Note: the PDK is modified. The flow below ran on ASAP7 with modified .lib files, in which the cells' delays, pin capacitances and power were randomly rescaled. The results are therefore not those of the original ASAP7. The other PDK files (.lef, .gds, wire RC) are unchanged.

==> config.mk <==
export PLATFORM = asap7
export DESIGN_NAME = radio_seq_ctrl_flat
export DESIGN_NICKNAME = d
export VERILOG_FILES = /design/src/rtl/radio_seq_ctrl_pkg.sv /design/src/rtl/radio_seq_ctrl_if.sv /design/src/rtl/radio_seq_ctrl_bit_tick_gen.sv /design/src/rtl/radio_seq_ctrl.sv /design/src/flat_wrapper.sv
export SDC_FILE = /design/constraint.sdc
export NUM_CORES = 1
export LEC_CHECK = 0
export ABC_AREA = 1
export BUFFER_PORTS_ARGS = -buffer_cell BUFx2_ASAP7_75t_R
export CAP_MARGIN = 15
export CORE_ASPECT_RATIO = 0.9
export CORE_MARGIN = 1.2
export CORE_UTILIZATION = 53
export CORNER = TC
export DETAILED_ROUTE_END_ITERATION = 10
export GPL_ROUTABILITY_DRIVEN = 0
export HOLD_SLACK_MARGIN = 12.0
export PLACE_DENSITY = 0.78
export SYNTH_ARGS = -nofsm -noshare
export SYNTH_HDL_FRONTEND = slang
export SYNTH_HIERARCHICAL = 1
export SYNTH_MINIMUM_KEEP_SIZE = 0
export SYNTH_SLANG_ARGS = --single-unit
export TC_NLDM_LIB_FILES = /design/modified/asap7sc7p5t_AO_RVT_TT_nldm_211120.lib /design/modified/asap7sc7p5t_INVBUF_RVT_TT_nldm_220122.lib /design/modified/asap7sc7p5t_OA_RVT_TT_nldm_211120.lib /design/modified/asap7sc7p5t_SIMPLE_RVT_TT_nldm_211120.lib /design/modified/asap7sc7p5t_SEQ_RVT_TT_nldm_220123.lib
export TNS_END_PERCENT = 1
==> constraint.sdc <==
# times in ps, capacitances in fF
create_clock -name clk_6M -period 205 [get_ports clk_6M]
set_input_delay 10.25 -clock clk_6M [delete_from_list [all_inputs] [get_ports clk_6M]]
set_output_delay 10.25 -clock clk_6M [all_outputs]
set_load 0.5 [all_outputs]
==> src/rtl/radio_seq_ctrl_pkg.sv <==
// Shared definitions for the BT radio front-end sequencer: FSM states,
// bit timing and window width, and the latched direction encoding.
package bt_radio_pkg;

  localparam int BIT_CLKS = 6;
  localparam int LEN_W    = 12;

  typedef enum logic [1:0] {
    ST_IDLE   = 2'd0,
    ST_LOAD   = 2'd1,
    ST_SETTLE = 2'd2,
    ST_ACTIVE = 2'd3
  } state_e;

  localparam logic DIR_TX = 1'b1;
  localparam logic DIR_RX = 1'b0;

endpackage

==> src/rtl/radio_seq_ctrl_if.sv <==
// Link-controller <-> radio sequencer bundle: one-shot requests with their
// parameters in one direction, radio controls and status in the other.
interface radio_seq_ctrl_if #(
  parameter int LEN_W = bt_radio_pkg::LEN_W
);

  logic             tx_req_p;
  logic             rx_req_p;
  logic             abort_p;
  logic [6:0]       req_k;
  logic [LEN_W-1:0] req_len;
  logic [9:0]       regi_pllsetuptime;
  logic [6:0]       fk;
  logic             loadfreq_p;
  logic             txen;
  logic             rxen;
  logic             bit_p;
  logic             busy;
  logic             done_p;
  logic             drop_p;

  modport master (
    output tx_req_p, rx_req_p, abort_p, req_k, req_len, regi_pllsetuptime,
    input  fk, loadfreq_p, txen, rxen, bit_p, busy, done_p, drop_p
  );

  modport slave (
    input  tx_req_p, rx_req_p, abort_p, req_k, req_len, regi_pllsetuptime,
    output fk, loadfreq_p, txen, rxen, bit_p, busy, done_p, drop_p
  );

endinterface

==> src/rtl/radio_seq_ctrl_bit_tick_gen.sv <==
// Bit-period phase counter. o_end flags the last clock of a bit; o_bit_p is
// registered so it lines up with the sequencer's registered enables.
module bit_tick_gen #(
  parameter int BIT_CLKS = bt_radio_pkg::BIT_CLKS
) (
  input  logic clk_6M,
  input  logic rst,
  input  logic i_clr,
  input  logic i_win,
  output logic o_bit_p,
  output logic o_end
);

  logic [2:0] r_phase;
  logic [2:0] w_phase_nx;
  logic       r_bit_p;

  assign o_end   = (r_phase == 3'(BIT_CLKS - 1));
  assign o_bit_p = r_bit_p;

  // next phase: cleared outside a timed state, wraps at the end of each bit
  always_comb begin
    w_phase_nx = r_phase;
    if (i_clr) begin
      w_phase_nx = 3'd0;
    end else if (o_end) begin
      w_phase_nx = 3'd0;
    end else begin
      w_phase_nx = r_phase + 3'd1;
    end
  end

  // phase register and bit strobe for the cycle that follows
  always_ff @(posedge clk_6M or posedge rst) begin
    if (rst) begin
      r_phase <= 3'd0;
      r_bit_p <= 1'b0;
    end else begin
      r_phase <= w_phase_nx;
      r_bit_p <= i_win && (w_phase_nx == 3'd0);
    end
  end

endmodule

==> src/rtl/radio_seq_ctrl.sv <==
// Radio front-end sequencer: arbitrates TX/RX slot requests, loads the hop
// frequency, waits out PLL settling and drives the enable window.
module radio_seq_ctrl #(
  parameter int BIT_CLKS = bt_radio_pkg::BIT_CLKS,
  parameter int LEN_W    = bt_radio_pkg::LEN_W
) (
  input  logic             clk_6M,
  input  logic             rst,
  radio_seq_ctrl_if.slave  bus
);

  import bt_radio_pkg::state_e;
  import bt_radio_pkg::ST_IDLE;
  import bt_radio_pkg::ST_LOAD;
  import bt_radio_pkg::ST_SETTLE;
  import bt_radio_pkg::ST_ACTIVE;
  import bt_radio_pkg::DIR_TX;
  import bt_radio_pkg::DIR_RX;

  state_e           r_state;
  state_e           w_state_nx;
  logic [LEN_W-1:0] r_cnt;
  logic [LEN_W-1:0] w_cnt_nx;
  logic [LEN_W-1:0] r_len;
  logic [9:0]       r_pll;
  logic [6:0]       r_fk;
  logic             r_dir;
  logic             w_req;
  logic             w_accept;
  logic             w_drop;
  logic             w_done;
  logic             w_end;
  logic             w_clr;
  logic             w_win;
  logic             r_loadfreq_p;
  logic             r_txen;
  logic             r_rxen;
  logic             r_busy;
  logic             r_done_p;
  logic             r_drop_p;

  assign w_req = bus.tx_req_p || bus.rx_req_p;
  assign w_win = (w_state_nx == ST_ACTIVE);
  // the phase only keeps running while staying inside SETTLE/ACTIVE
  assign w_clr = !((r_state inside {ST_SETTLE, ST_ACTIVE}) &&
                   (w_state_nx inside {ST_SETTLE, ST_ACTIVE}));

  bit_tick_gen #(.BIT_CLKS(BIT_CLKS)) u_tick (
    .clk_6M  (clk_6M),
    .rst     (rst),
    .i_clr   (w_clr),
    .i_win   (w_win),
    .o_bit_p (bus.bit_p),
    .o_end   (w_end)
  );

  // next-state, down-counter and pulse decode
  always_comb begin
    w_state_nx = r_state;
    w_cnt_nx   = r_cnt;
    w_accept   = 1'b0;
    w_drop     = 1'b0;
    w_done     = 1'b0;
    case (r_state)
      ST_IDLE: begin
        if (w_req && !bus.abort_p) begin
          w_accept   = 1'b1;
          w_state_nx = ST_LOAD;
          w_drop     = bus.tx_req_p && bus.rx_req_p;
        end else begin
          w_drop = w_req;
        end
      end
      ST_LOAD: begin
        w_drop = w_req;
        if (bus.abort_p) begin
          w_state_nx = ST_IDLE;
        end else if (r_pll != 10'd0) begin
          w_state_nx = ST_SETTLE;
          w_cnt_nx   = LEN_W'(r_pll);
        end else if (r_len != {LEN_W{1'b0}}) begin
          w_state_nx = ST_ACTIVE;
          w_cnt_nx   = r_len;
        end else begin
          w_state_nx = ST_IDLE;
          w_done     = 1'b1;
        end
      end
      ST_SETTLE: begin
        w_drop = w_req;
        if (bus.abort_p) begin
          w_state_nx = ST_IDLE;
        end else if (w_end && (r_cnt <= LEN_W'(1'b1))) begin
          if (r_len != {LEN_W{1'b0}}) begin
            w_state_nx = ST_ACTIVE;
            w_cnt_nx   = r_len;
          end else begin
            w_state_nx = ST_IDLE;
            w_cnt_nx   = {LEN_W{1'b0}};
            w_done     = 1'b1;
          end
        end else if (w_end) begin
          w_cnt_nx = r_cnt - LEN_W'(1'b1);
        end else begin
          w_cnt_nx = r_cnt;
        end
      end
      ST_ACTIVE: begin
        w_drop = w_req;
        if (bus.abort_p) begin
          w_state_nx = ST_IDLE;
        end else if (w_end && (r_cnt <= LEN_W'(1'b1))) begin
          w_state_nx = ST_IDLE;
          w_cnt_nx   = {LEN_W{1'b0}};
          w_done     = 1'b1;
        end else if (w_end) begin
          w_cnt_nx = r_cnt - LEN_W'(1'b1);
        end else begin
          w_cnt_nx = r_cnt;
        end
      end
      default: begin
        w_state_nx = ST_IDLE;
      end
    endcase
  end

  // state, latched request and registered radio outputs
  always_ff @(posedge clk_6M or posedge rst) begin
    if (rst) begin
      r_state      <= ST_IDLE;
      r_cnt        <= {LEN_W{1'b0}};
      r_len        <= {LEN_W{1'b0}};
      r_pll        <= 10'd0;
      r_fk         <= 7'd0;
      r_dir        <= DIR_RX;
      r_loadfreq_p <= 1'b0;
      r_txen       <= 1'b0;
      r_rxen       <= 1'b0;
      r_busy       <= 1'b0;
      r_done_p     <= 1'b0;
      r_drop_p     <= 1'b0;
    end else begin
      r_state <= w_state_nx;
      r_cnt   <= w_cnt_nx;
      if (w_accept) begin
        r_fk  <= bus.req_k;
        r_len <= bus.req_len;
        r_pll <= bus.regi_pllsetuptime;
        r_dir <= bus.tx_req_p ? DIR_TX : DIR_RX;
      end
      r_loadfreq_p <= (w_state_nx == ST_LOAD);
      r_txen       <= w_win && (r_dir == DIR_TX);
      r_rxen       <= w_win && (r_dir == DIR_RX);
      r_busy       <= (w_state_nx != ST_IDLE);
      r_done_p     <= w_done;
      r_drop_p     <= w_drop;
    end
  end

  assign bus.fk         = r_fk;
  assign bus.loadfreq_p = r_loadfreq_p;
  assign bus.txen       = r_txen;
  assign bus.rxen       = r_rxen;
  assign bus.busy       = r_busy;
  assign bus.done_p     = r_done_p;
  assign bus.drop_p     = r_drop_p;

endmodule

==> src/flat_wrapper.sv <==
// flat-port wrapper written by rule: the top's interface ports become plain ports
module radio_seq_ctrl_flat import bt_radio_pkg::state_e; import bt_radio_pkg::ST_IDLE; import bt_radio_pkg::ST_LOAD; import bt_radio_pkg::ST_SETTLE; import bt_radio_pkg::ST_ACTIVE; import bt_radio_pkg::DIR_TX; import bt_radio_pkg::DIR_RX;
#(
  parameter int BIT_CLKS = bt_radio_pkg::BIT_CLKS,
  parameter int LEN_W    = bt_radio_pkg::LEN_W
)
  (clk_6M, rst, bus_tx_req_p, bus_rx_req_p, bus_abort_p, bus_req_k, bus_req_len, bus_regi_pllsetuptime, bus_fk, bus_loadfreq_p, bus_txen, bus_rxen, bus_bit_p, bus_busy, bus_done_p, bus_drop_p);
  radio_seq_ctrl_if #(.LEN_W(LEN_W)) bus_i ();
  input  logic clk_6M;
  input  logic rst;
  input wire logic [$bits(bus_i.tx_req_p)-1:0] bus_tx_req_p;
  input wire logic [$bits(bus_i.rx_req_p)-1:0] bus_rx_req_p;
  input wire logic [$bits(bus_i.abort_p)-1:0] bus_abort_p;
  input wire logic [$bits(bus_i.req_k)-1:0] bus_req_k;
  input wire logic [$bits(bus_i.req_len)-1:0] bus_req_len;
  input wire logic [$bits(bus_i.regi_pllsetuptime)-1:0] bus_regi_pllsetuptime;
  output wire logic [$bits(bus_i.fk)-1:0] bus_fk;
  output wire logic [$bits(bus_i.loadfreq_p)-1:0] bus_loadfreq_p;
  output wire logic [$bits(bus_i.txen)-1:0] bus_txen;
  output wire logic [$bits(bus_i.rxen)-1:0] bus_rxen;
  output wire logic [$bits(bus_i.bit_p)-1:0] bus_bit_p;
  output wire logic [$bits(bus_i.busy)-1:0] bus_busy;
  output wire logic [$bits(bus_i.done_p)-1:0] bus_done_p;
  output wire logic [$bits(bus_i.drop_p)-1:0] bus_drop_p;
  assign bus_i.tx_req_p = bus_tx_req_p;
  assign bus_i.rx_req_p = bus_rx_req_p;
  assign bus_i.abort_p = bus_abort_p;
  assign bus_i.req_k = bus_req_k;
  assign bus_i.req_len = bus_req_len;
  assign bus_i.regi_pllsetuptime = bus_regi_pllsetuptime;
  assign bus_fk = bus_i.fk;
  assign bus_loadfreq_p = bus_i.loadfreq_p;
  assign bus_txen = bus_i.txen;
  assign bus_rxen = bus_i.rxen;
  assign bus_bit_p = bus_i.bit_p;
  assign bus_busy = bus_i.busy;
  assign bus_done_p = bus_i.done_p;
  assign bus_drop_p = bus_i.drop_p;
  radio_seq_ctrl #(.BIT_CLKS(BIT_CLKS), .LEN_W(LEN_W)) u_core (.clk_6M(clk_6M), .rst(rst), .bus(bus_i));
endmodule
==> asap7_excerpts/config.mk <==
# Some lines of asap7/config.mk
# The design's config.mk overrides what is set with ?=.
export DONT_USE_CELLS          = *x1p*_ASAP7* *xp*_ASAP7*
export DONT_USE_CELLS          += SDF* ICG*
export IO_PLACER_H             ?= M4
export IO_PLACER_V             ?= M5
export PLACE_DENSITY ?= 0.60
export MIN_ROUTING_LAYER       ?= M2
export MIN_CLK_ROUTING_LAYER   ?= M4
export MAX_ROUTING_LAYER       ?= M7
==> asap7_excerpts/tech.lef <==
# Some lines of asap7/lef/asap7_tech_1x_201209.lef
LAYER M1
  TYPE ROUTING ;
  DIRECTION VERTICAL ;
  PITCH 0.036 ;
  WIDTH 0.018 ;
END M1
LAYER M2
  TYPE ROUTING ;
  DIRECTION HORIZONTAL ;
  WIDTH 0.018 ;
  PITCH 0.045 0.036 ;
END M2
LAYER M3
  TYPE ROUTING ;
  DIRECTION VERTICAL ;
  PITCH 0.036 ;
  WIDTH 0.018 ;
END M3
LAYER M4
  TYPE ROUTING ;
  DIRECTION HORIZONTAL ;
  PITCH 0.048 ;
  WIDTH 0.024 ;
END M4
LAYER M5
  TYPE ROUTING ;
  DIRECTION VERTICAL ;
  PITCH 0.048 ;
  WIDTH 0.024 ;
END M5
LAYER M6
  TYPE ROUTING ;
  DIRECTION HORIZONTAL ;
  PITCH 0.064 ;
  WIDTH 0.032 ;
END M6
LAYER M7
  TYPE ROUTING ;
  DIRECTION VERTICAL ;
  PITCH 0.064 ;
  WIDTH 0.032 ;
  TYPE ROUTING ;
  DIRECTION VERTICAL ;
END M7
# Some lines of asap7/lef/asap7sc7p5t_28_R_1x_220121a.lef
SITE asap7sc7p5t
  CLASS CORE ;
  SIZE 0.054 BY 0.270 ;
END asap7sc7p5t
==> asap7_excerpts/setRC.tcl <==
# Some lines of asap7/setRC.tcl
# Resistance in kohm and capacitance in fF, per um of wire. Final timing uses extracted values instead.
set_layer_rc -layer M2 -resistance 4.62311E-02 -capacitance 1.84542E-01
set_layer_rc -layer M3 -resistance 3.63251E-02 -capacitance 1.53955E-01
set_layer_rc -layer M4 -resistance 2.03083E-02 -capacitance 1.89434E-01
set_layer_rc -layer M5 -resistance 1.93005E-02 -capacitance 1.71593E-01
set_layer_rc -layer M6 -resistance 1.18619E-02 -capacitance 1.76146E-01
set_layer_rc -layer M7 -resistance 1.25311E-02 -capacitance 1.47030E-01
set_wire_rc -signal -resistance 3.23151E-02 -capacitance 1.73323E-01
set_wire_rc -clock -resistance 5.13971E-02 -capacitance 1.44549E-01
==> asap7_excerpts/modified/cells.lib <==
/* modified .lib: these are not the original PDK's values */
/* Excerpt of the modified library that the flow read. It holds, for a selection of cell families,
   the type with the most instances after synthesis of run 1. It also covers part of the worst setup
   path after synthesis of run 1. Delay tables are given for some arcs of that path, cut to the rows
   and columns near its slews and loads. Where several tables fit an arc's edges, the slowest sets
   its delay; tables that set no delay on this path are left out. The other tables are samples, cut
   to their first index points. All files have the units and conditions of the first. Everything
   else is left out. */
/* /design/modified/asap7sc7p5t_AO_RVT_TT_nldm_211120.lib (modified) */
library (asap7sc7p5t_AO_RVT_TT_nldm_211120) {
  delay_model : table_lookup;
  capacitive_load_unit (1,ff);
  leakage_power_unit : "1pW";
  time_unit : "1ps";
  voltage_unit : "1V";
  nom_voltage : 0.7;
  lu_table_template (delay_template_7x7_x1) {
    variable_1 : input_net_transition;
    variable_2 : total_output_net_capacitance;
  }
  cell (AO21x2_ASAP7_75t_R) {
    area : 0.10206;
    leakage_power () {
      value : 107.281;
    }
    pin (Y) {
      direction : output;
      function : "(A1 * A2) + (B)";
      max_capacitance : 92.16;
      timing () {
        related_pin : "A1";
        timing_sense : positive_unate;
        timing_type : combinational;
        cell_rise (delay_template_7x7_x1) {
          index_1 ("5, 10");
          index_2 ("1.44, 2.88");
          values ( \
            "17.0387, 20.113", \
            "18.0013, 21.0701" \
          );
        }
      }
    }
    pin (A1) {
      direction : input;
      capacitance : 0.522959;
      rise_capacitance : 0.522959;
      fall_capacitance : 0.51584;
    }
    pin (A2) {
      direction : input;
      capacitance : 0.537492;
      rise_capacitance : 0.537492;
      fall_capacitance : 0.537114;
    }
    pin (B) {
      direction : input;
      capacitance : 0.538099;
      rise_capacitance : 0.531294;
      fall_capacitance : 0.538099;
    }
  }
}
/* /design/modified/asap7sc7p5t_INVBUF_RVT_TT_nldm_220122.lib (modified) */
library (asap7sc7p5t_INVBUF_RVT_TT_nldm_211120) {
  lu_table_template (delay_template_7x7_x1) {
    variable_1 : input_net_transition;
    variable_2 : total_output_net_capacitance;
  }
  cell (BUFx6f_ASAP7_75t_R) {
    area : 0.1458;
    leakage_power () {
      value : 196.451;
    }
    pin (Y) {
      direction : output;
      function : "A";
      max_capacitance : 184.32;
      timing () {
        related_pin : "A";
        timing_sense : positive_unate;
        timing_type : combinational;
        cell_fall (delay_template_7x7_x1) {
          index_1 ("5, 10");
          index_2 ("2.88, 5.76");
          values ( \
            "10.7819, 12.3109", \
            "12.0263, 13.5566" \
          );
        }
      }
    }
    pin (A) {
      direction : input;
      capacitance : 1.1307;
      rise_capacitance : 1.12959;
      fall_capacitance : 1.1307;
    }
  }
  cell (INVx1_ASAP7_75t_R) {
    area : 0.04374;
    leakage_power () {
      value : 26.6026;
    }
    pin (Y) {
      direction : output;
      function : "!A";
      max_capacitance : 46.08;
    }
    pin (A) {
      direction : input;
      capacitance : 0.42775;
      rise_capacitance : 0.42775;
      fall_capacitance : 0.427556;
    }
  }
  cell (INVx2_ASAP7_75t_R) {
    area : 0.05832;
    pin (Y) {
      direction : output;
      function : "!A";
      max_capacitance : 92.16;
      timing () {
        related_pin : "A";
        timing_sense : negative_unate;
        timing_type : combinational;
        cell_rise (delay_template_7x7_x1) {
          index_1 ("5, 10");
          index_2 ("1.44, 2.88, 5.76");
          values ( \
            "5.77919, 8.37912, 13.5322", \
            "7.36862, 9.95679, 15.0773" \
          );
        }
      }
    }
    pin (A) {
      direction : input;
      capacitance : 0.823039;
      rise_capacitance : 0.823039;
      fall_capacitance : 0.822211;
    }
  }
}
/* /design/modified/asap7sc7p5t_OA_RVT_TT_nldm_211120.lib (modified) */
library (asap7sc7p5t_OA_RVT_TT_nldm_211120) {
  lu_table_template (delay_template_7x7_x1) {
    variable_1 : input_net_transition;
    variable_2 : total_output_net_capacitance;
  }
  cell (OA21x2_ASAP7_75t_R) {
    area : 0.10206;
    pin (Y) {
      direction : output;
      function : "(A1 * B) + (A2 * B)";
      max_capacitance : 92.16;
      timing () {
        related_pin : "B";
        timing_sense : positive_unate;
        timing_type : combinational;
        when : "(A1 * !A2)";
        cell_fall (delay_template_7x7_x1) {
          index_1 ("5, 10");
          index_2 ("1.44, 2.88, 5.76");
          values ( \
            "10.8217, 12.7338, 16.0323", \
            "11.9745, 13.8848, 17.1825" \
          );
        }
      }
    }
    pin (A1) {
      direction : input;
      capacitance : 0.399372;
      rise_capacitance : 0.393944;
      fall_capacitance : 0.399372;
    }
    pin (A2) {
      direction : input;
      capacitance : 0.421122;
      rise_capacitance : 0.420425;
      fall_capacitance : 0.421122;
    }
    pin (B) {
      direction : input;
      capacitance : 0.412311;
      rise_capacitance : 0.412311;
      fall_capacitance : 0.40688;
    }
  }
  cell (OAI21x1_ASAP7_75t_R) {
    area : 0.11664;
    leakage_power () {
      value : 112.068;
    }
    pin (Y) {
      direction : output;
      function : "(!A1 * !A2) + (!B)";
      max_capacitance : 46.08;
    }
    pin (A1) {
      direction : input;
      capacitance : 0.800928;
      rise_capacitance : 0.800928;
      fall_capacitance : 0.789876;
    }
    pin (A2) {
      direction : input;
      capacitance : 0.685798;
      rise_capacitance : 0.685798;
      fall_capacitance : 0.685744;
    }
    pin (B) {
      direction : input;
      capacitance : 0.900497;
      rise_capacitance : 0.898956;
      fall_capacitance : 0.900497;
    }
  }
}
/* /design/modified/asap7sc7p5t_SIMPLE_RVT_TT_nldm_211120.lib (modified) */
library (asap7sc7p5t_SIMPLE_RVT_TT_nldm_211120) {
  lu_table_template (delay_template_7x7_x1) {
    variable_1 : input_net_transition;
    variable_2 : total_output_net_capacitance;
  }
  power_lut_template (power_template_7x7_x1) {
    variable_1 : input_transition_time;
    variable_2 : total_output_net_capacitance;
  }
  cell (AND2x2_ASAP7_75t_R) {
    area : 0.08748;
    leakage_power () {
      value : 76.3909;
    }
    pin (Y) {
      direction : output;
      function : "(A * B)";
      max_capacitance : 92.16;
      timing () {
        related_pin : "B";
        timing_sense : positive_unate;
        timing_type : combinational;
        cell_fall (delay_template_7x7_x1) {
          index_1 ("5, 10, 20");
          index_2 ("1.44, 2.88");
          values ( \
            "11.2145, 13.0402", \
            "12.2118, 14.0476", \
            "14.3798, 16.2037" \
          );
        }
      }
    }
    pin (A) {
      direction : input;
      capacitance : 0.328662;
      rise_capacitance : 0.328662;
      fall_capacitance : 0.31967;
    }
    pin (B) {
      direction : input;
      capacitance : 0.357899;
      rise_capacitance : 0.357697;
      fall_capacitance : 0.357899;
    }
  }
  cell (MAJx2_ASAP7_75t_R) {
    area : 0.13122;
    leakage_power () {
      value : 82.5892;
    }
    pin (Y) {
      direction : output;
      function : "(A * B) + (A * C) + (B * C)";
      max_capacitance : 92.16;
      timing () {
        related_pin : "A";
        timing_sense : positive_unate;
        timing_type : combinational;
        cell_rise (delay_template_7x7_x1) {
          index_1 ("5, 10");
          index_2 ("1.44, 2.88");
          values ( \
            "19.8439, 23.3652", \
            "21.1947, 24.709" \
          );
        }
      }
    }
    pin (A) {
      direction : input;
      capacitance : 0.472118;
      rise_capacitance : 0.471831;
      fall_capacitance : 0.472118;
    }
    pin (B) {
      direction : input;
      capacitance : 0.890891;
      rise_capacitance : 0.883828;
      fall_capacitance : 0.890891;
    }
    pin (C) {
      direction : input;
      capacitance : 0.757618;
      rise_capacitance : 0.757618;
      fall_capacitance : 0.756961;
    }
  }
  cell (NAND2x1_ASAP7_75t_R) {
    area : 0.08748;
    leakage_power () {
      value : 73.9008;
    }
    pin (Y) {
      direction : output;
      function : "(!A) + (!B)";
      max_capacitance : 46.08;
      internal_power () {
        related_pin : "B";
        rise_power (power_template_7x7_x1) {
          index_1 ("5, 10, 20");
          index_2 ("0.72, 1.44");
          values ( \
            "0.269514, 0.280235", \
            "0.258911, 0.267311", \
            "0.248422, 0.254813" \
          );
        }
      }
    }
    pin (A) {
      direction : input;
      capacitance : 0.683226;
      rise_capacitance : 0.683226;
      fall_capacitance : 0.65824;
    }
    pin (B) {
      direction : input;
      capacitance : 0.683328;
      rise_capacitance : 0.682302;
      fall_capacitance : 0.683328;
    }
  }
  cell (NAND2x2_ASAP7_75t_R) {
    area : 0.1458;
    pin (Y) {
      direction : output;
      function : "(!A) + (!B)";
      max_capacitance : 92.16;
      timing () {
        related_pin : "A";
        timing_sense : negative_unate;
        timing_type : combinational;
        cell_rise (delay_template_7x7_x1) {
          index_1 ("10, 20, 40");
          index_2 ("1.44, 2.88");
          values ( \
            "10.0813, 12.5968", \
            "13.1427, 15.6996", \
            "17.7999, 21.2381" \
          );
        }
      }
    }
    pin (A) {
      direction : input;
      capacitance : 1.32621;
      rise_capacitance : 1.32621;
      fall_capacitance : 1.2748;
    }
    pin (B) {
      direction : input;
      capacitance : 1.40727;
      rise_capacitance : 1.40632;
      fall_capacitance : 1.40727;
    }
  }
  cell (NOR2x1_ASAP7_75t_R) {
    area : 0.08748;
    leakage_power () {
      value : 59.0852;
    }
    pin (Y) {
      direction : output;
      function : "(!A * !B)";
      max_capacitance : 46.08;
      timing () {
        related_pin : "B";
        timing_sense : negative_unate;
        timing_type : combinational;
        cell_fall (delay_template_7x7_x1) {
          index_1 ("10, 20, 40");
          index_2 ("0.72, 1.44, 2.88");
          values ( \
            "4.71166, 6.00168, 8.5513", \
            "6.07469, 7.71373, 10.3308", \
            "7.94472, 10.1787, 13.6262" \
          );
        }
      }
      internal_power () {
        related_pin : "B";
        rise_power (power_template_7x7_x1) {
          index_1 ("5, 10");
          index_2 ("0.72, 1.44, 2.88");
          values ( \
            "0.330717, 0.337199, 0.341856", \
            "0.320232, 0.330206, 0.332972" \
          );
        }
      }
    }
    pin (A) {
      direction : input;
      capacitance : 0.710966;
      rise_capacitance : 0.684258;
      fall_capacitance : 0.710966;
    }
    pin (B) {
      direction : input;
      capacitance : 0.722198;
      rise_capacitance : 0.722198;
      fall_capacitance : 0.720444;
    }
  }
  cell (OR2x2_ASAP7_75t_R) {
    area : 0.08748;
    leakage_power () {
      value : 69.0856;
    }
    pin (Y) {
      direction : output;
      function : "(A) + (B)";
      max_capacitance : 92.16;
      timing () {
        related_pin : "A";
        timing_sense : positive_unate;
        timing_type : combinational;
        cell_rise (delay_template_7x7_x1) {
          index_1 ("5, 10, 20");
          index_2 ("1.44, 2.88");
          values ( \
            "11.7748, 13.9218", \
            "12.8975, 15.0547", \
            "15.0405, 17.1698" \
          );
        }
      }
    }
    pin (A) {
      direction : input;
      capacitance : 0.405374;
      rise_capacitance : 0.396366;
      fall_capacitance : 0.405374;
    }
    pin (B) {
      direction : input;
      capacitance : 0.416611;
      rise_capacitance : 0.416611;
      fall_capacitance : 0.415647;
    }
  }
  cell (TIEHIx1_ASAP7_75t_R) {
    area : 0.04374;
    leakage_power () {
      value : 0.350733;
    }
    pin (H) {
      direction : output;
      function : "1";
    }
  }
  cell (XOR2x2_ASAP7_75t_R) {
    area : 0.16038;
    leakage_power () {
      value : 131.612;
    }
    pin (Y) {
      direction : output;
      function : "(A * !B) + (!A * B)";
      max_capacitance : 92.16;
      timing () {
        related_pin : "A";
        timing_sense : positive_unate;
        timing_type : combinational;
        when : "!B";
        cell_rise (delay_template_7x7_x1) {
          index_1 ("5, 10");
          index_2 ("1.44, 2.88, 5.76");
          values ( \
            "19.7097, 23.0524, 28.7812", \
            "20.7419, 24.0823, 29.811" \
          );
        }
      }
    }
    pin (A) {
      direction : input;
      capacitance : 0.635378;
      rise_capacitance : 0.579011;
      fall_capacitance : 0.635378;
    }
    pin (B) {
      direction : input;
      capacitance : 0.670701;
      rise_capacitance : 0.670701;
      fall_capacitance : 0.665393;
    }
  }
}
/* /design/modified/asap7sc7p5t_SEQ_RVT_TT_nldm_220123.lib (modified) */
library (asap7sc7p5t_SEQ_RVT_TT_nldm_220123) {
  lu_table_template (delay_template_7x7) {
    variable_1 : input_net_transition;
    variable_2 : total_output_net_capacitance;
  }
  power_lut_template (passive_power_template_7x1) {
    variable_1 : input_transition_time;
  }
  cell (DFFASRHQNx1_ASAP7_75t_R) {
    area : 0.37908;
    leakage_power () {
      value : 181.79;
    }
    pin (QN) {
      direction : output;
      function : "IQN";
      max_capacitance : 46.08;
      timing () {
        related_pin : "CLK";
        timing_sense : non_unate;
        timing_type : rising_edge;
        cell_rise (delay_template_7x7) {
          index_1 ("5, 10, 20");
          index_2 ("2.88, 5.76, 11.52");
          values ( \
            "58.5014, 71.1978, 93.0483", \
            "60.0574, 72.7546, 94.6053", \
            "63.0845, 75.7773, 97.6464" \
          );
        }
      }
    }
    pin (CLK) {
      direction : input;
      capacitance : 0.407351;
      rise_capacitance : 0.407351;
      fall_capacitance : 0.405764;
      internal_power () {
        when : "(!D * !RESETN * !SETN * !QN)";
        rise_power (passive_power_template_7x1) {
          index_1 ("5, 10");
          values ( \
            "0.331097, 0.327494" \
          );
        }
      }
    }
    pin (D) {
      direction : input;
      capacitance : 0.494278;
      rise_capacitance : 0.494278;
      fall_capacitance : 0.491704;
    }
    pin (RESETN) {
      direction : input;
      capacitance : 0.651015;
      rise_capacitance : 0.651015;
      fall_capacitance : 0.648845;
    }
    pin (SETN) {
      direction : input;
      capacitance : 0.949916;
      rise_capacitance : 0.947971;
      fall_capacitance : 0.949916;
    }
    ff (IQN,IQNN) {
      clear : "!SETN";
      clocked_on : "CLK";
      next_state : "!D";
      preset : "!RESETN";
    }
  }
}
(results with the modified .lib)
# Yosys cells after proc, flatten, opt, wreduce, memory -nomap -nowiden
# Cells that the tools add are included.
# op_classes
eq_ne	11
muxes	34
add_sub_neg	2
n_lt_le_gt_ge	1
n_bitwise	1
n_reduce_logical	19
# op_table
cell	count
$mux W12	9
$pmux W12 S3	1
$mux W2	8
$le A12 B1 Y1 const B	1
$reduce_bool A12 Y1	1
$sub A12 B1 Y12 const B	1
$mux W1	11
$reduce_bool A10 Y1	1
$eq A2 B2 Y1 const B	4
$pmux W2 S4	1
$logic_and A1 B1 Y1	7
$mux W3	2
$ne A2 B2 Y1 const B	3
$reduce_bool A2 Y1	3
$reduce_and A5 Y1	1
$eq A2 B1 Y1 const B	2
$add A3 B1 Y3 const B	1
$eq A3 B3 Y1 const B	1
$logic_not A3 Y1	1
$ne A3 B1 Y1 const B	1
$pmux W1 S3	1
$reduce_bool A3 Y1	1
$reduce_or A3 Y1	1
$logic_not A2 Y1	1
other kinds (4)	4
# word_totals
output_inout_bits	14
word_cells	82
register_bits	54
in_bits	34

# Logic depth before layout (Yosys ltp)
# Gate-level depths: netlist of run 1.
# depth
word_depth	11
mapped_depth	13
mapped_depth_nobuf	12

# Cells and area by module
# Netlist of run 1, hierarchy kept.
# modules_own_cells
module	n_inst	cells_per_inst	seq_area_each_um2	area_each_um2
radio_seq_ctrl	1	370	18.954	49.003
bit_tick_gen	1	25	1.516	3.251

# Worst setup path before layout of run 1
# No wires, ideal clock.
# synth_path
path_kind	reg-to-reg
from	reg u_core.u_tick.r_phase[0]
to	reg u_core.u_tick.r_phase[2]
period_less_slack_ps	200.1
setup_slack_ps	4.9
stages_incl_launch_ff	14
setup_time_ps	16.5
t_arrival_ps	183.6
path_buffers	1
t_required_ps	188.5
path_cell_list	DFFASRHQNx1 -> NOR2x1 -> AND2x2 -> NAND2x1 -> NOR2x1 -> NAND2x2 -> OAI21x1 -> NOR2x1 -> INVx2 -> OA21x2 -> BUFx6f -> INVx2 -> OAI21x1 -> NOR2x1
# synth_between
elab_chain_len	9
word_cells_on_any_way	14
classes_between	1 x add/sub; 3 x eq/ne; 7 x mux; 3 x reduce/logical
# synth_rtl
element	line	text
from (decl)	radio_seq_ctrl_bit_tick_gen.sv:14	logic [2:0] r_phase;
from (signal assigned)	radio_seq_ctrl_bit_tick_gen.sv:39	r_phase <= w_phase_nx;
$eq A3 B3 Y1 *	radio_seq_ctrl_bit_tick_gen.sv:18	assign o_end = (r_phase == 3'(BIT_CLKS - 1));
net u_core.w_end	radio_seq_ctrl.sv:32	logic w_end;
$logic_and A1 B1 Y1	radio_seq_ctrl.sv:93, radio_seq_ctrl.sv:112	
$mux W2, on equally long branches	radio_seq_ctrl.sv:112, radio_seq_ctrl.sv:93	
$mux W2, on equally long branches	radio_seq_ctrl.sv:110, radio_seq_ctrl.sv:91	
$pmux W2 S4	radio_seq_ctrl.sv:64	case (r_state)
$eq A2 B2 Y1	radio_seq_ctrl.sv:46	(w_state_nx inside {ST_SETTLE, ST_ACTIVE}));
$reduce_bool A2 Y1	radio_seq_ctrl.sv:46	
$logic_and A1 B1 Y1	radio_seq_ctrl.sv:45	assign w_clr = !((r_state inside {ST_SETTLE, ST_ACTIVE}) &&
$mux W3 *	radio_seq_ctrl_bit_tick_gen.sv:24	if (i_clr) begin
net u_core.u_tick.w_phase_nx[2]	radio_seq_ctrl_bit_tick_gen.sv:15	logic [2:0] w_phase_nx;
# Mark *: on every way through the listed nets, which the timed path passes. The rest lies on a longest branch.
# A chain may end at the register's enable or synchronous reset.

# Worst setup path after layout of run 1
# layout_path
from	reg u_core.r_state[1]
to	reg u_core.r_pll[2]
# layout_between
elab_chain_len	2
# layout_rtl
element	line	text
from (decl)	radio_seq_ctrl.sv:20	state_e r_state;
from (signal assigned)	radio_seq_ctrl.sv:144	r_state <= w_state_nx;
$logic_not A2 Y1	radio_seq_ctrl.sv:64	
$mux W1	radio_seq_ctrl.sv:64	
to (signal assigned)	radio_seq_ctrl.sv:149	r_pll <= bus.regi_pllsetuptime;
to (decl)	radio_seq_ctrl.sv:25	logic [9:0] r_pll;
# No other way between the ends.

# Use of the excerpt's cells after synthesis of run 1
# synth_cell_usage
lib_cell	count	total_area_um2
NOR2x1	136	11.897
DFFASRHQNx1	54	20.470
NAND2x1	39	3.412
INVx1	37	1.618
AO21x2	27	2.756
OAI21x1	13	1.516
AND2x2	9	0.787
BUFx6f	5	0.729
INVx2	5	0.292
NAND2x2	4	0.583
XOR2x2	3	0.481
OR2x2	3	0.262
OA21x2	2	0.204
TIEHIx1	2	0.087
MAJx2	1	0.131
types not in the excerpt (12)	55	7.028
total	395	52.255

# Worst setup path after synthesis of run 1, arc by arc
# No wires, ideal clock.
# synth_launch
path_kind	reg-to-reg
launch_clk_at_ps	0.0
# synth_arcs
lib_cell	pins	edges	input_transition_ps	load_cap_fF	cell_delay_ps	out_arrival_ps
DFFASRHQNx1	CLK -> QN	rise -> rise	0.0	4.07	62.2	62.2
NOR2x1	A -> Y	rise -> fall	44.3	1.08	10.8	73.0
AND2x2	B -> Y	fall -> fall	10.8	2.83	14.2	87.2
NAND2x1	B -> Y	fall -> rise	8.8	2.28	13.6	100.8
NOR2x1	B -> Y	rise -> fall	25.3	1.96	9.4	110.2
NAND2x2	A -> Y	fall -> rise	11.3	1.41	10.4	120.6
OAI21x1	A2 -> Y	rise -> fall	11.4	3.27	10.8	131.4
NOR2x1	B -> Y	fall -> rise	17.9	0.82	6.4	137.7
INVx2	A -> Y	rise -> fall	7.6	1.31	5.6	143.3
OA21x2	B -> Y	fall -> fall	5.7	1.13	10.6	153.9
BUFx6f	A -> Y	fall -> fall	6.6	3.65	11.6	165.5
INVx2	A -> Y	fall -> rise	6.0	0.90	5.1	170.6
OAI21x1	B -> Y	rise -> fall	5.3	2.09	7.9	178.5
NOR2x1	B -> Y	fall -> rise	14.2	0.49	5.1	183.6
# synth_capture
t_arrival_ps	183.6
t_required_ps	188.5
setup_slack_ps	4.9

(results with the modified .lib)
==> flow_summary.ini, run 1 <==
[sta]
maxSlewViolCount = 0
finalWorstSetupSlack_ps = 7.414
period_needed_ps = 197.6
final.period_utilization_pct = 96.38
fmax_mhz = 5061
finalSetupTns_ps = 0
maxSlewHeadroom_pct = 61.00
setup_viol = 0
final.setup_skew_ps = 5.786
timing.final.hold_violations = 0
worstMarginPinSlew_ps = 124.8
rsz0062_at_grt = no

[grt]
use_m2_pct = 20.10
use_m4_pct = 1.726
gr-usage-m3_pct = 21.13
grt_pass1_vias = 3860
top_usage_layer = M3
grt_first_pass_wirelength_um = 1837
track_usage_pct = 9.251
globalRouteOverflowTotal = 0
grt_max_degree = 51

[layout]
insertedDiodeCount = 0
drive_above_1_share_pct = 40.03
multi_input_comb_area_um2 = 28.45
sequential_cell_area_um2 = 20.47
nFillCells = 449
post-route-cell-area_um2 = 69.20
design.final.nets = 650
areaGrowthSynthToFinish_pct = 32.42

[placement]
dpl_worst_slack_ps = 12.32
placed_cell_area_um2 = 60.30
numPortBuffers = 47
placed_wire_length_estimate_after_detailed_placement_um = 718.9

[drt]
wl_um = 1141
postRouteAntennaNets = 0
first_pass_iters = 3
detail_route.iter0.violations = 63
post_drt_wl_per_cell_um = 1.666
drcViolationCount = 0
post_drt_via_cell_ratio = 5.964
via_count = 4085

[synthesis]
synth-simple-area-share_pct = 43.47
yosysUniqueCellTypes = 27
synth_adder_area_share_pct = 0.2511
synthesis.yosys.warnings = 34
synth_comb_area_leader = simple AND/OR/NAND/NOR gates
synth_xor_xnor_area_share_pct = 0.9208
synthesis.area_um2 = 52.26
synth.ff_latch_count = 54
postSynthAreaPerCell_um2 = 0.1323
synth_cells = 395
synth-compound-area-share_pct = 9.682
ys_seq_area_share_pct = 39.17

[clocking]
clock_tree.root_cell = BUFx2
cts_buffers = 5
clk_latency_ps = 40
clock_tree.buffer_depth = 2
cts_max_level = 2
clk_pin_slew_worst_paths_ps = 36
tritoncts = done
cts_num_sinks = 54

[critical_path]
crit_arrival_ps = 223
crit_path_end_kind = flop
worst_setup_path_start_kind = flop
timing.reg2reg.setup_slack_ps = 7
timing.critical_path.fanout_max = 16
critical_path_class = flop to flop
timing.critical_path.required_ps = 231

[floorplanning]
initial_core_util_pct = 54.62
design.core.area_um2 = 95.67
die_x_um = 12.87
floorplan.die_area_um2 = 152.1
floorplan.io_pins = 48
die_h_um = 11.82
std_cell_rows = 34

[run]
maxCapViolations = 0

[outcome]
outcome = finished clean

[pwr]
p_per_cell_area_mw_per_mm2 = 26110
p_leak_uw = 0.02801
vdd_ir_drop_max_uv = 7948

[min_path]
hp-class = input port to flop
## critical path, cell delays in order, from the launching register on
cell and delay [ps]:
DFFASRHQNx1 60, INVx2 19, OR3x1 25, NOR2x2 18, BUFx3 23, AO21x2 20
BUFx2 12
## final timing paths
path                                           from                       end  cells after the start
setup reg to reg                  u_core/r_state[1]           u_core/r_pll[2]                      6
hold / removal                         bus_req_k[5]          u_core/bus.fk[5]                      5
hold reg to reg            u_core/u_tick/r_phase[0]     u_core/u_tick/o_bit_p                      3
min in group asynchronous                       rst  u_core/u_tick/r_phase[2]                      7
max in group asynchronous                       rst          u_core/r_cnt[11]                      7
setup / recovery                  u_core/r_state[1]           u_core/r_pll[2]                      6
## cells in the mapped netlist
cell type / instances / share of area, %
NOR2x1: 136 / 23
DFFASRHQNx1: 54 / 39
NAND2x1: 39 / 6.5
INVx1: 37 / 3.1
AO21x2: 27 / 5.3
NOR3x1: 16 / 4.9
OAI21x1: 13 / 2.9
AND2x2: 9 / 1.5
NOR2x2: 9 / 2.5
NAND3x1: 6 / 1.8
AND3x1: 5 / 0.84
BUFx6f: 5 / 1.4
INVx2: 5 / 0.56
AND4x1: 4 / 0.78
AO21x1: 4 / 0.67
NAND2x2: 4 / 1.1
BUFx2: 3 / 0.42
BUFx3: 3 / 0.50
OR2x2: 3 / 0.50
XOR2x2: 3 / 0.92
AOI21x1: 2 / 0.45
OA21x2: 2 / 0.39
TIEHIx1: 2 / 0.17
BUFx4f: 1 / 0.22
INVx3: 1 / 0.14
MAJx2: 1 / 0.25
OR3x1: 1 / 0.17
## layer usage
metal | share of wire [%] | wire length (um) | vias to the layer above
M1 | - | - | 1600
M2 | 35 | 397 | 2240
M3 | 55 | 631 | 211
M4 | 7.3 | 83 | 34
M5 | 2.5 | 29 | 0
M6 | 0 | 0 | 0
M7 | 0 | 0 | -
## logic make-up after synthesis
family          count (synthesis)
xor+xnor                        3
buf+inv                        55
compound gates                 48
other cells                     2
simple gates                  232
fa+ha+maj                       1
flops                          54
## cell type report
class	instances	area share [%]
inverter	43	2.866
clock buffer	5	0.5268
clock inverter	3	0.7375
sequential	54	29.58
multi-input combinational	284	41.11
timing repair buffer	174	18.90
tie	54	3.413
tap	68	2.866
## through the flow
stage,util [%],total power (uW),std cells,hold WS (ps)
5_1_grt,72.33,1870,685,12.18
4_1_cts,71.87,1781,680,12.48
3_5_place_dp,63.03,1557,568,11.73
6_report,72.33,1807,685,13.30
3_3_place_gp,63.03,1544,568,11.07
2_1_floorplan,-,1416,447,-1.790
## layout by cell type, fill, tap and decap left out, drive strengths merged
master / synthesis / layout
INV: 43 / 45
AOI21: 2 / 2
BUF: 12 / 179
TIEHI: 2 / 54
NAND2: 43 / 43
OA21: 2 / 2
XOR2: 3 / 3
OR3: 1 / 1
OAI21: 13 / 13
MAJ: 1 / 1
AND3: 5 / 5
OR2: 3 / 3
AND4: 4 / 4
CKINVDC: 0 / 1
AND2: 9 / 9
AO21: 31 / 31
NOR3: 16 / 16
NOR2: 145 / 145
DFFASRHQN: 54 / 54
NAND3: 6 / 6
## power by group
part	switching, uW	internal [uW]
logic	424	547
clock network	97.2	32.1
registers	122	586
## registers in the layout, summed over array words and instances (netlist names), 2 cells and up
register,count
u_core/r_cnt,12
u_core/r_len,12
u_core/r_pll,10
u_core/bus.fk,7
u_core/u_tick/r_phase,3
u_core/r_state,2
## timing repair
action / CTS / global route
gates resized for setup: 0 / 1
endpoints found under the setup margin: 0 / 4
hold endpoints to repair: 105 / 4
hold buffers: 104 / 4
setup buffers: 0 / 1
Note: power is estimated with default switching activity, not from simulation.
==> inputs of run 2 (changes only) <==
--- a/config.mk
+++ b/config.mk
@@ -5,7 +5,6 @@
 export SDC_FILE = /design/constraint.sdc
 export NUM_CORES = 1
 export LEC_CHECK = 0
-export ABC_AREA = 1
 export BUFFER_PORTS_ARGS = -buffer_cell BUFx2_ASAP7_75t_R
 export CAP_MARGIN = 15
 export CORE_ASPECT_RATIO = 0.9
@@ -15,7 +14,7 @@
 export DETAILED_ROUTE_END_ITERATION = 10
 export GPL_ROUTABILITY_DRIVEN = 0
 export HOLD_SLACK_MARGIN = 12.0
-export PLACE_DENSITY = 0.78
+export PLACE_DENSITY = 0.79
 export SYNTH_ARGS = -nofsm -noshare
 export SYNTH_HDL_FRONTEND = slang
 export SYNTH_HIERARCHICAL = 1
(results with the modified .lib)
==> flow_summary.ini, run 2 <==
[critical_path]
timing.critical_path.slowest_cell_delay_ps = 60
cp-startpoint = u_core/r_state[1]
slowest_stage = DFFASRHQNx1
worst_path_dominant_cell_family = buffers and inverters
timing.reg2reg.setup_slack_ps = -0.7
timing.critical_path.fanout_max = 35
r2r_end = u_core/r_pll[8]
timing.critical_path.required_ps = 230
crit_path_end_kind = flop
critical_path.n_buffers_inverters = 4
crit_path_cell_trace = BUFx6f > AND3x2 > OAI21x1 > BUFx2 > BUFx6f > NAND2x1 > OA21x2 > BUFx2
timing.rr.start = u_core/r_state[1]
critical_path_class = flop to flop
worst_setup_path_start_kind = flop
timing.critical_path.depth = 8
crit_arrival_ps = 230
worstRegToRegCells = 8

[placement]
placed_wire_length_estimate_after_detailed_placement_um = 641.3
post-place-cells = 470
numPortBuffers = 47
dpl_worst_slack_ps = 8.580

[pwr]
vdd_ir_drop_max_uv = 5678
p_per_cell_area_mw_per_mm2 = 15190
p_leak_uw = 0.02682
total_power_uw = 931.6

[synthesis]
synth.top_cell.area_share_pct = 44.33
ys_seq_area_share_pct = 44.33
synthesis.yosys.warnings = 34
postSynthAreaPerCell_um2 = 0.1395
synth_most_common_cell = DFFASRHQNx1
netlist.top_cell.by_area = DFFASRHQNx1
synth.ff_latch_count = 54
yosysUniqueCellTypes = 38
synth.cells.most_frequent = 54 x DFFASRHQNx1, 42 x BUFx2, 39 x OA21x2
top_flip_flop_cell_by_instance_count_after_synthesis = DFFASRHQNx1
synthesis.area_um2 = 46.18
synth_top_cells_by_area = DFFASRHQNx1 44%, OA21x2 8.6%, BUFx2 6.6%
ys_async_sr_fraction_pct = 100.0
synth_cells = 331

[floorplanning]
floorplan.io_pins = 48
die_x_um = 12.24
initial_core_util_pct = 54.68
floorplan.die_area_um2 = 137.7
die_h_um = 11.25
std_cell_rows = 32
design.core.area_um2 = 84.45

[sta]
final.period_utilization_pct = 100.3
setup_viol = 3
worstMarginPinSlew_ps = 114.9
timing.final.hold_violations = 0
period_needed_ps = 205.7
rsz0062_at_grt = yes
final.setup_skew_ps = 4.604
finalWorstSetupSlack_ps = -0.6535
maxSlewHeadroom_pct = 64.09
fmax_mhz = 4863
maxSlewViolCount = 0

[layout]
fin_util_pct = 72.63
layout.cells.non_filler = 593
most-common-layout-cells = 167 x BUFx2, 54 x DFFASRHQNx1, 54 x TIEHIx1
design.final.nets = 562
top_regs = u_core/r_cnt x12, u_core/r_len x12, u_core/r_pll x10
nFillCells = 318
areaGrowthSynthToFinish_pct = 32.84
drive_above_1_share_pct = 56.33
mostFrequentLayoutCell = BUFx2
insertedDiodeCount = 0

[drt]
detail_route.iter0.violations = 111
post_drt_wl_per_cell_um = 1.911
post_drt_via_cell_ratio = 6.390
drcViolationCount = 0
wl_um = 1133
via_count = 3789
postRouteAntennaNets = 0
first_pass_iters = 4

[clocking]
clk_pin_slew_worst_paths_ps = 33
clk_latency_ps = 39
cts_buffers = 5
cts_max_level = 2
clock_tree.buffer_depth = 2
tritoncts = done
clock_tree.root_cell = BUFx2
cts_num_sinks = 54

[outcome]
outcome = finished with violations
violated_checks = negative setup slack

[run]
maxCapViolations = 0

[grt]
grt_pass1_vias = 3293
grt_max_degree = 51
globalRouteOverflowTotal = 0
grt_first_pass_wirelength_um = 1623
track_usage_pct = 9.192

[min_path]
hp-class = input port to asynchronous set/reset pin
[run 2: cell types whose count changed in the layout (fill, tap and decap cells not counted), moves of 10 or more]
cell,delta
AO21x2,-27
NAND2x1,-14
NOR2x1,-132
NOR3x1,-16
OA21x2,+37
OAI21x1,-10
OR2x2,+19
[run 2: cells by family after synthesis]
kind of cell,Yosys count,synth area share [%]
simple gates,99,20.30
buf+inv,90,12.91
compound gates,78,19.55
flops,54,44.33
xor+xnor,7,2.431
other cells,2,0.1895
fa+ha+maj,1,0.2842
[run 2: worst max path at each step]
stage / end
2_1_floorplan: u_core/u_tick/o_bit_p
3_3_place_gp: u_core/r_cnt[7]
3_5_place_dp: u_core/r_cnt[7]
4_1_cts: u_core/r_len[8]
5_1_grt: u_core/r_pll[9]
6_report: u_core/r_pll[8]
[run 2: cell type report]
type                    instances  area (um2)  area share, %
flip-flops and latches         54       20.47          33.37
multi-input cells             185       19.90          32.45
repair buffers                189       14.41          23.48
tie cells                      54       2.362          3.851
well taps                      64       1.866          3.043
inverters                      39       1.735          2.829
clock buffers                   5      0.3645         0.5942
clock inverters                 3      0.2333         0.3803
[run 2: metrics by stage]
step	instance area, um2	TNS (ps)	hold WS (ps)
after floorplan	48.73	-35.56	-1.790
after global placement	52.28	0	11.58
after detailed placement	52.28	0	12.08
after CTS	60.32	0	-1.002
after global routing	61.34	-19.66	14.61
final	61.34	-1.831	15.07
[run 2: timing repair]
item | 4_1_cts | 5_1_grt
endpoints found under the setup margin | 0 | 31
gates resized for setup | 0 | 4
setup buffers | 0 | 0
endpoints found under the hold margin | 96 | 11
hold buffers | 102 | 13
[run 2: per-layer routing]
metal | vias to the layer above | share of wire (%) | GRT usage, % | routed length [um]
M7 | - | 0 | 0 | 0
M6 | 0 | 0 | 0 | 0
M5 | 0 | 2.2 | 2.015 | 25
M4 | 30 | 12 | 2.396 | 140
M3 | 336 | 52 | 19.20 | 593
M2 | 2015 | 33 | 21.01 | 374
M1 | 1408 | - | - | -
[run 2: worst min-delay path, stage by stage]
cell   delay (ps)
BUFx2          10
BUFx2          11
BUFx2          11
BUFx2          11
BUFx2          11
INVx1           5
BUFx2          14
[run 2: report_power, final]
| part | switching [uW] | total, uW | leakage, uW | internal [uW] |
|---|---|---|---|---|
| Sequential | 35.5 | 461 | 0.00606 | 425 |
| Combinational | 136 | 346 | 0.0205 | 210 |
| Clock | 95.2 | 125 | 0.000297 | 29.3 |
==> inputs of run 3 (changes only) <==
--- a/config.mk
+++ b/config.mk
@@ -15,6 +15,7 @@
 export GPL_ROUTABILITY_DRIVEN = 0
 export HOLD_SLACK_MARGIN = 12.0
 export PLACE_DENSITY = 0.79
+export RECOVER_POWER = 100
 export SYNTH_ARGS = -nofsm -noshare
 export SYNTH_HDL_FRONTEND = slang
 export SYNTH_HIERARCHICAL = 1
(results with the modified .lib)
==> flow_summary.ini, run 3 (same netlist as run 2, synthesis figures left out) <==
[outcome]
outcome = finished with violations
violated_checks = negative setup slack

[sta]
fmax_mhz = 4869
period_needed_ps = 205.4
final.period_utilization_pct = 100.2
maxSlewViolCount = 0
rsz0062_at_grt = yes
finalWorstSetupSlack_ps = -0.3920
setup_viol = 3
fin_hold_ws_ps = 15.04
worstMarginPinSlew_ps = 154.6
timing.final.hold_violations = 0
maxSlewHeadroom_pct = 51.70
final.setup_skew_ps = 4.593

[grt]
globalRouteOverflowTotal = 0
track_usage_pct = 9.192
grt_first_pass_wirelength_um = 1623
grt_max_degree = 51
grt_pass1_vias = 3293

[floorplanning]
design.core.area_um2 = 84.45
die_h_um = 11.25
floorplan.die_area_um2 = 137.7
floorplan.io_pins = 48
std_cell_rows = 32
initial_core_util_pct = 54.68
die_x_um = 12.24

[critical_path]
worst_path_dominant_cell_family = buffers and inverters
timing.critical_path.slowest_cell_delay_ps = 60
crit_path_cell_trace = BUFx6f > AND3x2 > OAI21x1 > BUFx2 > BUFx6f > NAND2x1 > OA21x2 > BUFx2
worst_setup_path_start_kind = flop
crit_path_end_kind = flop
timing.critical_path.required_ps = 230
timing.critical_path.fanout_max = 35
critical_path_class = flop to flop
slowest_stage = DFFASRHQNx1
crit_arrival_ps = 230
critical_path.n_buffers_inverters = 4

[clocking]
cts_max_level = 2
clock_tree.buffer_depth = 2
tritoncts = done
clk_latency_ps = 39
cts_num_sinks = 54
cts_buffers = 5
clk_pin_slew_worst_paths_ps = 33
clock_tree.root_cell = BUFx2

[layout]
areaGrowthSynthToFinish_pct = 32.81
insertedDiodeCount = 0
design.final.nets = 562
most-common-layout-cells = 168 x BUFx2, 54 x DFFASRHQNx1, 54 x TIEHIx1
drive_above_1_share_pct = 56.33
top_regs = u_core/r_cnt x12, u_core/r_len x12, u_core/r_pll x10
mostFrequentLayoutCell = BUFx2

[pwr]
p_per_cell_area_mw_per_mm2 = 15190
vdd_ir_drop_max_uv = 5678
p_leak_uw = 0.02680

[drt]
via_count = 3790
first_pass_iters = 4
drcViolationCount = 0
post_drt_wl_per_cell_um = 1.911
wl_um = 1133
post_drt_via_cell_ratio = 6.391
postRouteAntennaNets = 0
detail_route.iter0.violations = 111

[placement]
dpl_worst_slack_ps = 8.580
placed_wire_length_estimate_after_detailed_placement_um = 641.3
numPortBuffers = 47

[min_path]
hp-class = input port to asynchronous set/reset pin

[run]
maxCapViolations = 0
## run 3: final timing paths
check / startpoint / end / slack, ps / depth (start not counted)
setup / recovery: u_core/r_state[1] / u_core/r_pll[8] / -0.4 / 8
hold / removal: rst / u_core/u_tick/o_bit_p / 15 / 7
setup reg to reg: u_core/r_state[1] / u_core/r_pll[8] / -0.4 / 8
hold reg to reg: u_core/r_cnt[8] / u_core/r_cnt[8] / 43 / 1
max in group asynchronous: rst / u_core/bus.fk[1] / 114 / 7
min in group clk_6M: bus_rx_req_p / u_core/bus.drop_p / 16 / 4
## run 3: metrics by stage
| stage | std cells | util, % | total power (uW) | setup TNS, ps | instance area, um2 |
|---|---|---|---|---|---|
| 2_1_floorplan | 383 | - | 729.3 | -35.56 | 48.73 |
| 3_3_place_gp | 470 | 61.91 | 755.9 | 0 | 52.28 |
| 3_5_place_dp | 470 | 61.91 | 760.8 | 0 | 52.28 |
| 4_1_cts | 580 | 71.43 | 911.5 | 0 | 60.32 |
| 5_1_grt | 593 | 72.62 | 956.7 | -19.66 | 61.32 |
| 6_report | 593 | 72.62 | 931.5 | -1.046 | 61.32 |
## run 3: area by class of cell
class                      instances  area, um2
multi-input combinational        185      19.90
timing repair buffer             189      14.39
inverter                          39      1.735
sequential                        54      20.47
tap                               64      1.866
tie                               54      2.362
fill                             319      23.12
clock buffer                       5     0.3645
clock inverter                     3     0.2333
## run 3: metal layers
metal | wire, um | vias to the layer above | global-route usage (%)
M7 | 0 | - | 0
M6 | 0 | 0 | 0
M5 | 25 | 0 | 2.015
M4 | 140 | 30 | 2.396
M3 | 593 | 336 | 19.20
M2 | 374 | 2016 | 21.01
M1 | - | 1408 | -
## run 3: timing repair
item | 4_1_cts | 5_1_grt
setup buffers | 0 | 0
endpoints found under the setup margin | 0 | 31
hold buffers | 102 | 13
endpoints found under the hold margin | 96 | 11
gates resized for setup | 0 | 4
## run 3: worst register-to-register path, stage by stage (launching register included)
cell	delay (ps)
DFFASRHQNx1	60
BUFx6f	18
AND3x2	26
OAI21x1	9
BUFx2	19
BUFx6f	19
NAND2x1	17
OA21x2	15
BUFx2	11
## run 3: power breakdown
group / switching, uW / internal, uW
Sequential: 35.5 / 425
Combinational: 136 / 210
Clock: 95.2 / 29.3
Total: 267 / 665
